**config.mk**
```make
export PLATFORM = asap7
export DESIGN_NAME = truth_table_sweeper
export DESIGN_NICKNAME = d
export VERILOG_FILES = /design/src/rtl/truth_table_sweeper.sv
export SDC_FILE = /design/constraint.sdc
export NUM_CORES = 1
export LEC_CHECK = 0
export ABC_CLOCK_PERIOD_IN_PS = 230
export BUFFER_PORTS_ARGS = -buffer_cell BUFx3_ASAP7_75t_R
export CAP_MARGIN = 0
export CORE_UTILIZATION = 55
export CORNER = BC
export CTS_CLUSTER_SIZE = 10
export DETAILED_ROUTE_END_ITERATION = 10
export PLACE_DENSITY = 0.89
export SLEW_MARGIN = 20
export SYNTH_ARGS = -nofsm -noshare
export SYNTH_HDL_FRONTEND = slang
export SYNTH_SLANG_ARGS = --single-unit
```
**constraint.sdc**
```tcl
# times in ps, capacitances in fF
create_clock -name clk -period 230 [get_ports clk]
set_clock_uncertainty 20 [all_clocks]
set_input_delay 11.5 -clock clk [delete_from_list [all_inputs] [get_ports clk]]
set_output_delay 11.5 -clock clk [all_outputs]
set_load 2 [all_outputs]
```
**src/rtl/truth_table_sweeper.sv**
```systemverilog
// truth_table_sweeper: drives all 16 {A,B,C,D} vectors into two functions, samples both after a settle time and compares them
// Optional build macro: SWEEP_STOP_ON_FAIL_EN ends the sweep at the first mismatching vector.
module truth_table_sweeper #(
    parameter int SETTLE_CYC = 2
) (
    input  logic        clk,
    input  logic        rst_n,
    input  logic        start,
    input  logic        abort,
    input  logic        f_ref,
    input  logic        f_sim,
    output logic        A,
    output logic        B,
    output logic        C,
    output logic        D,
    output logic        busy,
    output logic        done,
    output logic        pass,
    output logic [4:0]  mismatch_count,
    output logic [3:0]  first_fail,
    output logic        fail_valid,
    output logic [15:0] truth_table
);
    typedef enum logic [1:0] {IDLE, SETTLE, SAMPLE, DONE} state_t;
    state_t     state;
    logic [3:0] idx, scnt;
    logic       miss, last;
    logic [4:0] cnt_nxt;
    assign {A, B, C, D} = idx;
    // Mismatch of the current vector, running count including it, and whether this sample ends the sweep
    always_comb begin
        miss    = f_ref != f_sim;
        cnt_nxt = mismatch_count + 5'(miss);
`ifdef SWEEP_STOP_ON_FAIL_EN
        last    = (idx == 4'hF) || miss;
`else
        last    = idx == 4'hF;
`endif
    end
    // Sequencer: start/clear, settle countdown, sample-and-compare, abort back to idle keeping partial results
    always_ff @(posedge clk or negedge rst_n) begin
        if (!rst_n) begin
            state          <= IDLE;
            idx            <= '0;
            scnt           <= '0;
            busy           <= 1'b0;
            done           <= 1'b0;
            pass           <= 1'b0;
            mismatch_count <= '0;
            first_fail     <= '0;
            fail_valid     <= 1'b0;
            truth_table    <= '0;
        end else if (abort && busy) begin
            state <= IDLE;
            idx   <= '0;
            busy  <= 1'b0;
            done  <= 1'b0;
            pass  <= 1'b0;
        end else begin
            case (state)
                SETTLE: begin
                    if (scnt == 4'(SETTLE_CYC - 1)) state <= SAMPLE;
                    else scnt <= scnt + 4'd1;
                end
                SAMPLE: begin
                    truth_table[idx] <= f_sim;
                    if (miss) begin
                        mismatch_count <= cnt_nxt;
                        if (!fail_valid) begin
                            first_fail <= idx;
                            fail_valid <= 1'b1;
                        end
                    end
                    if (last) begin
                        state <= DONE;
                        busy  <= 1'b0;
                        done  <= 1'b1;
                        pass  <= cnt_nxt == 5'd0;
                    end else begin
                        idx   <= idx + 4'd1;
                        scnt  <= '0;
                        state <= SETTLE;
                    end
                end
                default: begin
                    if (start) begin
                        state          <= SETTLE;
                        idx            <= '0;
                        scnt           <= '0;
                        busy           <= 1'b1;
                        done           <= 1'b0;
                        pass           <= 1'b0;
                        mismatch_count <= '0;
                        first_fail     <= '0;
                        fail_valid     <= 1'b0;
                        truth_table    <= '0;
                    end
                end
            endcase
        end
    end
endmodule

```
==> qor.yml, run 1 <==
vias: 2659
drive_gt1_share_pct: 34.8
cts_root_buffer: "BUFx2"
period_minus_slack_ps: 207
placed_cells: 374
die_area_um2: 101
core_area_um2: 62.6
min_from: "f_sim"
cp_data_required_time_ps: 234
cellLeakagePower_nw: 21.1
drtIter0Drc: 99
cts_resized: 0
insertedDiodeCount: 0
synthToLayoutAreaGrowth_pct: 19.0
slew_viol_final: 0
synth.largest_area_cell: "DFFASRHQNx1"
hp-class: "in2reg"
initial_utilization_pct: 56.7
finalCritPeriodShare_pct: 90.1
power_density_nw_per_um2: 22500
drt_wl_total_um: 681
clk_pin_slew_ps: 25
netlist.area_leader.share_pct: 41.7
maxCapViolations: 0
ir_drop_uv: 5980
cts_buffers: 5
ys_top_cells_by_area: "DFFASRHQNx1, OAI22x1, OA211x2"
tightest_slew_ps: 128
syn_inst: 252
io_buffers: 38
whs_path_depth: 5
syn_avg_cell_area_um2: 0.141
ys_seq_area_share_pct: 41.7
grt_pass1_vias: 2407
worstRegToRegCells: 4
crit_path_start: "state[1]$_DFFE_PN0P_"
fp.dieH_um: 10.0
htreeDepth: 2
cp.arrival_ps: 212
grt-ovfl-total: 0
cts_tree: "done"
wl_per_cell_um: 1.74
async_reset_ff_share_pct: 100
dr.pass1.iters: 4
setup-violations-final: 0
setup_tns_ps: 0
hpwl_um: 494
fin_hold_ws_ps: 2.16
critPathKind: "reg2reg"
ys_ff_latch: 39
gp_congestion: 0.528
routed_via_density: 6.80
std_cell_rows: 29
status: "complete, no violations"
drtAntennaViolNets: 0
rsz0062_at_grt: "no"
end_kind: "flop"
drc: 0
ctsHoldBuffers: 10
grtUsageTotal_pct: 8.40
max_freq_mhz: 4830
startpoint_type: "flop"
synth-warning-count: 1
cts_setup_buffers: 0
synth_area_um2: 35.5
synth_top_cells_by_count: "DFFASRHQNx1, INVx1, OA211x2"
final_cells: 391
grt_pass1_wl_mm: 1.10
max_slew_margin_pct: 60.0
ys.flop_type: "DFFASRHQNx1"
nets: 340
cts_sinks: 39
top_level_ports: 39
die-width_um: 10.0
path_max_fanout: 22
cts.path.max_buffers: 2
grt_start_max_net_pins: 40
worst_r2r_startpoint: "state[1]$_DFFE_PN0P_"
synth_cell_types: 38
hold_viol_final: 0
insertion_delay_ps: 39
## critical path, cell delays in order (launching register included)
cell and delay (ps):
DFFASRHQNx1 58, INVx5 14, MAJx2 40, OA211x2 45
OAI22x1 13
## final cells by class
class	count	area [um2]
inverters	43	1.98
flip-flops and latches	39	14.8
well taps	58	1.69
clock buffers	6	0.437
tie cells	39	1.71
repair buffers	57	4.83
multi-input cells	149	16.8
fillers	327	20.4
## where the power goes
group | switching (mW) | internal [mW]
Clock | 0.0775 | 0.0351
Sequential | 0.0491 | 0.220
Combinational | 0.310 | 0.261
## cells in the final DEF, fill, tap and decap left out, types with 2 or more instances in the layout
| cell | instances |
|---|---|
| AO21x1 | 8 |
| XNOR2x2 | 2 |
| AND2x2 | 8 |
| OR5x1 | 7 |
| INVx1 | 39 |
| INVx2 | 3 |
| BUFx2 | 17 |
| OA211x2 | 22 |
| AND3x1 | 14 |
| OR4x1 | 7 |
| AO32x1 | 4 |
| AO22x1 | 3 |
| AND4x1 | 9 |
| OA21x2 | 6 |
| NOR2x1 | 7 |
| BUFx3 | 46 |
| OR4x2 | 2 |
| OAI21x1 | 3 |
| NAND2x2 | 2 |
| OR3x1 | 3 |
| MAJx2 | 2 |
| OAI22x1 | 21 |
| NAND2x1 | 9 |
| TIEHIx1 | 39 |
| DFFASRHQNx1 | 39 |
## worst paths after layout
check	end	slack [ps]
max	first_fail[2]$_DFFE_PN0P_	23
min reg2reg	truth_table[8]$_DFFE_PN0P_	19
min	mismatch_count[1]$_DFFE_PN0P_	2
min in group asynchronous	truth_table[4]$_DFFE_PN0P_	7
max reg2reg	first_fail[2]$_DFFE_PN0P_	23
max in group asynchronous	scnt[1]$_DFFE_PN0P_	158
## sequential cells by signal (all words and copies together) (netlist names)
name and cells:
busy 1, done 1, fail_valid 1, first_fail 4, idx 4, mismatch_count 5, pass 1, scnt 4
state 2, truth_table 16
## through the flow
step / setup WS (ps) / total power [mW] / util, % / cell area, um2
after floorplan: 40.4 / 0.792 / - / 37.1
after global placement: 32.2 / 0.829 / 65.5 / 41.0
after detailed placement: 29.3 / 0.833 / 65.5 / 41.0
after CTS: 24.2 / 0.946 / 67.3 / 42.1
after global routing: 18.5 / 0.980 / 67.5 / 42.2
final: 22.8 / 0.952 / 67.5 / 42.2
## routing by layer
layer | wire length [um] | GRT usage (%) | vias to the layer above | part of all wire [%]
M1 | - | - | 1024 | -
M3 | 358 | 18.2 | 202 | 53
M7 | 0 | 0 | - | 0
M4 | 81 | 3.06 | 23 | 12
M2 | 221 | 17.2 | 1410 | 32
M5 | 19 | 2.34 | 0 | 2.8
M6 | 0 | 0 | 0 | 0
## logic make-up (layout without fill, tap and decap cells)
group / count (synthesis) / count (layout) / share of synthesized area, %
buffers and inverters: 63 / 106 / 10.9
AO/OA/AOI/OAI: 72 / 72 / 25.3
XOR/XNOR: 3 / 3 / 1.36
adder cells (fa/ha/maj): 2 / 2 / 0.740
AND/OR/NAND/NOR: 72 / 72 / 19.9
other: 1 / 39 / 0.123
flip-flops: 39 / 39 / 41.7
(Power assumes the default switching activity.)
==> inputs of run 2 (changes only) <==
CELL_PAD_IN_SITES_DETAIL_PLACEMENT = 0   (was not set)
CELL_PAD_IN_SITES_GLOBAL_PLACEMENT = 2   (was not set)
CORE_UTILIZATION = 39   (was 55)
PLACE_DENSITY = 0.93   (was 0.89)
==> qor.yml, run 2 (synthesis gave the netlist of run 1 again) <==
max_slew_margin_pct: 60.8
gp_congestion: 0.525
cp_top_family: "compound AO/OA/AOI/OAI gates"
std_cell_rows: 35
cts.path.max_buffers: 2
ctsHoldBuffers: 11
grtUsageTotal_pct: 6.66
dr.pass1.iters: 4
worst_r2r_startpoint: "state[1]$_DFFE_PN0P_"
cts_buffers: 5
worstRegToRegCells: 4
whs_path_depth: 5
initial_utilization_pct: 39.5
wl_per_cell_um: 1.74
min_to: "mismatch_count[0]$_DFFE_PN0P_"
finalCritPeriodShare_pct: 90.6
cts_setup_buffers: 0
slowest_delay_ps: 58
mostFrequentLayoutCell: "BUFx3"
maxCapViolations: 0
insertion_delay_ps: 40
hpwl_um: 518
crit_slowest_cell: "DFFASRHQNx1"
cp.arrival_ps: 214
grt-ovfl-total: 0
crit_buf_inv: 1
fp.dieH_um: 11.5
placed_cells: 387
largest-register: "truth_table"
n_fill_cell: 470
ir_drop_uv: 5610
hold_viol_final: 0
max_freq_mhz: 4800
power_density_nw_per_um2: 23500
startpoint_type: "flop"
rr_endpoint: "first_fail[1]$_DFFE_PN0P_"
crit_chain: "INVx5, MAJx2, OA211x2, OAI22x1"
vias: 2675
die-width_um: 11.5
drive_gt1_share_pct: 35.4
r2r_slack_ps: 22
cts_sinks: 39
grt_start_max_net_pins: 40
min_from: "f_sim"
status: "complete, no violations"
routed_via_density: 6.59
grt_pass1_vias: 2472
end_kind: "flop"
largestRegisters: "truth_table x16, mismatch_count x5"
cts_tree: "done"
most-common-layout-cells: "BUFx3, INVx1, DFFASRHQNx1, TIEHIx1, OA211x2"
setup_tns_ps: 0
slew_viol_final: 0
die_area_um2: 133
clk_pin_slew_ps: 28
final_cells: 406
path_max_fanout: 22
cts_root_buffer: "BUFx2"
insertedDiodeCount: 0
top_level_ports: 39
setup-violations-final: 0
core_area_um2: 89.8
tightest_slew_ps: 126
largest_reg_flops: 16
cellLeakagePower_nw: 21.6
synthToLayoutAreaGrowth_pct: 21.4
postPlaceCellArea_um2: 41.4
design_area_um2: 43.1
drtAntennaViolNets: 0
rsz0062_at_grt: "no"
period_minus_slack_ps: 208
grt_pass1_wl_mm: 1.19
drc: 0
drtIter0Drc: 60
critPathKind: "reg2reg"
hp-class: "in2reg"
cp_data_required_time_ps: 235
nets: 341
htreeDepth: 2
io_buffers: 38
cts_resized: 0
final_util_pct: 47.9
drt_wl_total_um: 707
-- run 2: cell count changes in the layout (fill, tap and decap cells not counted), sizes merged --
| cell | delta |
|---|---|
| BUF | +2 |
| INV | +1 |
-- run 2: layout make-up --
cell class              instances  area (um2)  share of cell area [%]
clock buffers                   7       0.773                    1.79
clock inverters                 1      0.0729                   0.169
tie cells                      39        1.71                    3.96
flip-flops and latches         39        14.8                    34.3
inverters                      43        1.98                    4.61
well taps                      70        2.04                    4.74
repair buffers                 58        4.91                    11.4
multi-input cells             149        16.8                    39.0
-- run 2: worst max-delay path by stage --
stage	start	end	slack, ps	depth (start not counted)
floorplan	state[0]$_DFFE_PN0P_	scnt[3]$_DFFE_PN0P_	40	4
global placement	state[1]$_DFFE_PN0P_	first_fail[1]$_DFFE_PN0P_	31	4
detailed placement	state[1]$_DFFE_PN0P_	first_fail[0]$_DFFE_PN0P_	29	4
CTS	state[1]$_DFFE_PN0P_	first_fail[1]$_DFFE_PN0P_	24	4
global route	state[1]$_DFFE_PN0P_	mismatch_count[2]$_DFFE_PN0P_	16	4
finish	state[1]$_DFFE_PN0P_	first_fail[1]$_DFFE_PN0P_	22	4
-- run 2: worst min-delay path, delay by kind of cell --
family	cells	cell delay (ps)
buf+inv	2	22
xor+xnor	1	22
compound gates	1	5
simple gates	1	15
-- run 2: report_power, final --
group / switching [mW] / internal [mW] / leakage (nW)
clock network: 0.0879 / 0.0809 / 0.647
registers: 0.0472 / 0.220 / 3.99
logic: 0.312 / 0.262 / 17.0
-- run 2: stage by stage --
step	setup WS (ps)	power (mW)	hold slack, ps
3_5_place_dp	29.2	0.840	5.57
6_report	21.6	1.01	2.04
5_1_grt	16.3	1.05	1.77
2_1_floorplan	40.4	0.792	-25.4
4_1_cts	23.6	1.01	1.13
3_3_place_gp	31.1	0.839	5.63
-- run 2: routing by layer --
metal	vias to the layer above	track usage (%)	routed length [um]
M4	22	2.00	62
M6	0	0	0
M7	-	0	0
M3	152	13.5	356
M1	1028	-	-
M2	1473	15.5	273
M5	0	1.42	16
==> inputs of run 3 (changes only) <==
ABC_CLOCK_PERIOD_IN_PS = 258   (was 230)
CORE_UTILIZATION = 42   (was 39)
GPL_TIMING_DRIVEN = 0   (was not set)
PLACE_DENSITY = 0.95   (was 0.93)
clock period = 258 ps   (was 230 ps; I/O delays follow)
==> qor.yml, run 3 (synthesis gave the netlist of run 1 again) <==
status: "complete, no violations"
rsz0062_at_grt: "no"
gp_congestion: 0.547
nets: 350
period_minus_slack_ps: 206
most-common-layout-cells: "BUFx3, INVx1, DFFASRHQNx1, TIEHIx1, BUFx2"
io_buffers: 38
slew_viol_final: 0
largest_reg_flops: 16
synthToLayoutAreaGrowth_pct: 23.7
total_power_mw: 0.945
mostFrequentLayoutCell: "BUFx3"
hp-class: "in2reg"
largest-register: "truth_table"
grt-ovfl-total: 0
grt_pass1_vias: 2524
setup_tns_ps: 0
wl_per_cell_um: 1.78
tightest_slew_ps: 126
std_cell_rows: 33
die-width_um: 11.2
drt_wl_total_um: 731
insertion_delay_ps: 40
routed_via_density: 6.59
end_kind: "flop"
cts.path.max_buffers: 2
finalCritPeriodShare_pct: 80.0
ir_drop_uv: 6370
cp.arrival_ps: 213
cts_tree: "done"
grt_start_max_net_pins: 40
startpoint_type: "flop"
hpwl_um: 535
largestRegisters: "truth_table x16, mismatch_count x5"
hold_viol_final: 0
dr.pass1.iters: 4
vias: 2708
drive_gt1_share_pct: 37.1
slowest_delay_ps: 64
setup-violations-final: 0
grt_pass1_wl_mm: 1.15
max_slew_margin_pct: 60.5
power_density_nw_per_um2: 21500
crit_chain: "INVx1, MAJx2, AO22x1, AO32x1"
drc: 0
critPathKind: "reg2reg"
drtAntennaViolNets: 0
fp.dieH_um: 11.2
htreeDepth: 2
cts_buffers: 5
initial_utilization_pct: 43.6
path_max_fanout: 9
top_level_ports: 39
n_fill_cell: 448
maxCapViolations: 0
cp_data_required_time_ps: 265
die_area_um2: 125
cts_root_buffer: "BUFx2"
crit_slowest_cell: "DFFASRHQNx1"
drtIter0Drc: 79
core_area_um2: 81.3
cts_resized: 0
clk_pin_slew_ps: 28
cts_sinks: 39
grtUsageTotal_pct: 7.17
insertedDiodeCount: 0
cellLeakagePower_nw: 22.7
max_freq_mhz: 4850
[run 3: where the power goes]
group / internal, mW / switching (mW)
clock network: 0.0720 / 0.0792
logic: 0.266 / 0.299
registers: 0.196 / 0.0326
[run 3: worst max-delay path, delay by kind of cell, from the launching register on]
kind	cells	cell delay, ps
fa+ha+maj	1	30
buf+inv	1	35
compound gates	2	43
flops	1	64
[run 3: path summary, 6_finish.rpt]
path                                             from                       endpoint  cells after the start  slack, ps
setup / recovery                 state[0]$_DFFE_PN0P_               pass$_DFFE_PN0P_                      4         52
hold / removal                                  f_ref  mismatch_count[1]$_DFFE_PN0P_                      5        0.2
setup reg to reg                 state[0]$_DFFE_PN0P_               pass$_DFFE_PN0P_                      4         52
hold reg to reg            truth_table[3]$_DFFE_PN0P_     truth_table[3]$_DFFE_PN0P_                      1         19
max in group asynchronous                       rst_n               pass$_DFFE_PN0P_                      4        185
min in group asynchronous                       rst_n     truth_table[6]$_DFFE_PN0P_                      4          6
[run 3: layout make-up]
class                           instances  area (um2)  area share (%)
Buffer                                 20        1.88            4.29
Clock inverter                          1      0.0729           0.166
Multi-Input combinational cell        149        16.8            38.2
Tie cell                               39        1.71            3.89
Sequential cell                        39        14.8            33.7
Tap cell                               66        1.92            4.39
Timing Repair Buffer                   47        3.98            9.07
Inverter                               43        1.98            4.52
Clock buffer                            7       0.773            1.76
[run 3: per-stage QoR]
step	cells	cell area, um2	util (%)	setup WS (ps)	hold slack, ps
after floorplan	290	37.1	-	68.4	-24.0
after global placement	394	42.4	52.1	55.6	7.12
after detailed placement	394	42.4	52.1	56.4	7.17
after CTS	411	43.9	54.0	52.8	0.624
after global routing	411	43.9	54.0	47.9	0.701
final	411	43.9	54.0	51.7	0.222
[run 3: per-layer routing]
layer	vias up	global-route usage, %	wire length (um)
M1	1046	-	-
M2	1481	15.1	272
M3	150	14.9	360
M4	31	2.63	73
M5	0	2.36	25
M6	0	0	0
M7	-	0	0
[run 3: what timing repair did]
action                                 in CTS  in global routing
hold buffers                                9                  0
setup buffers                               0                  0
endpoints found under the hold margin      62                  0
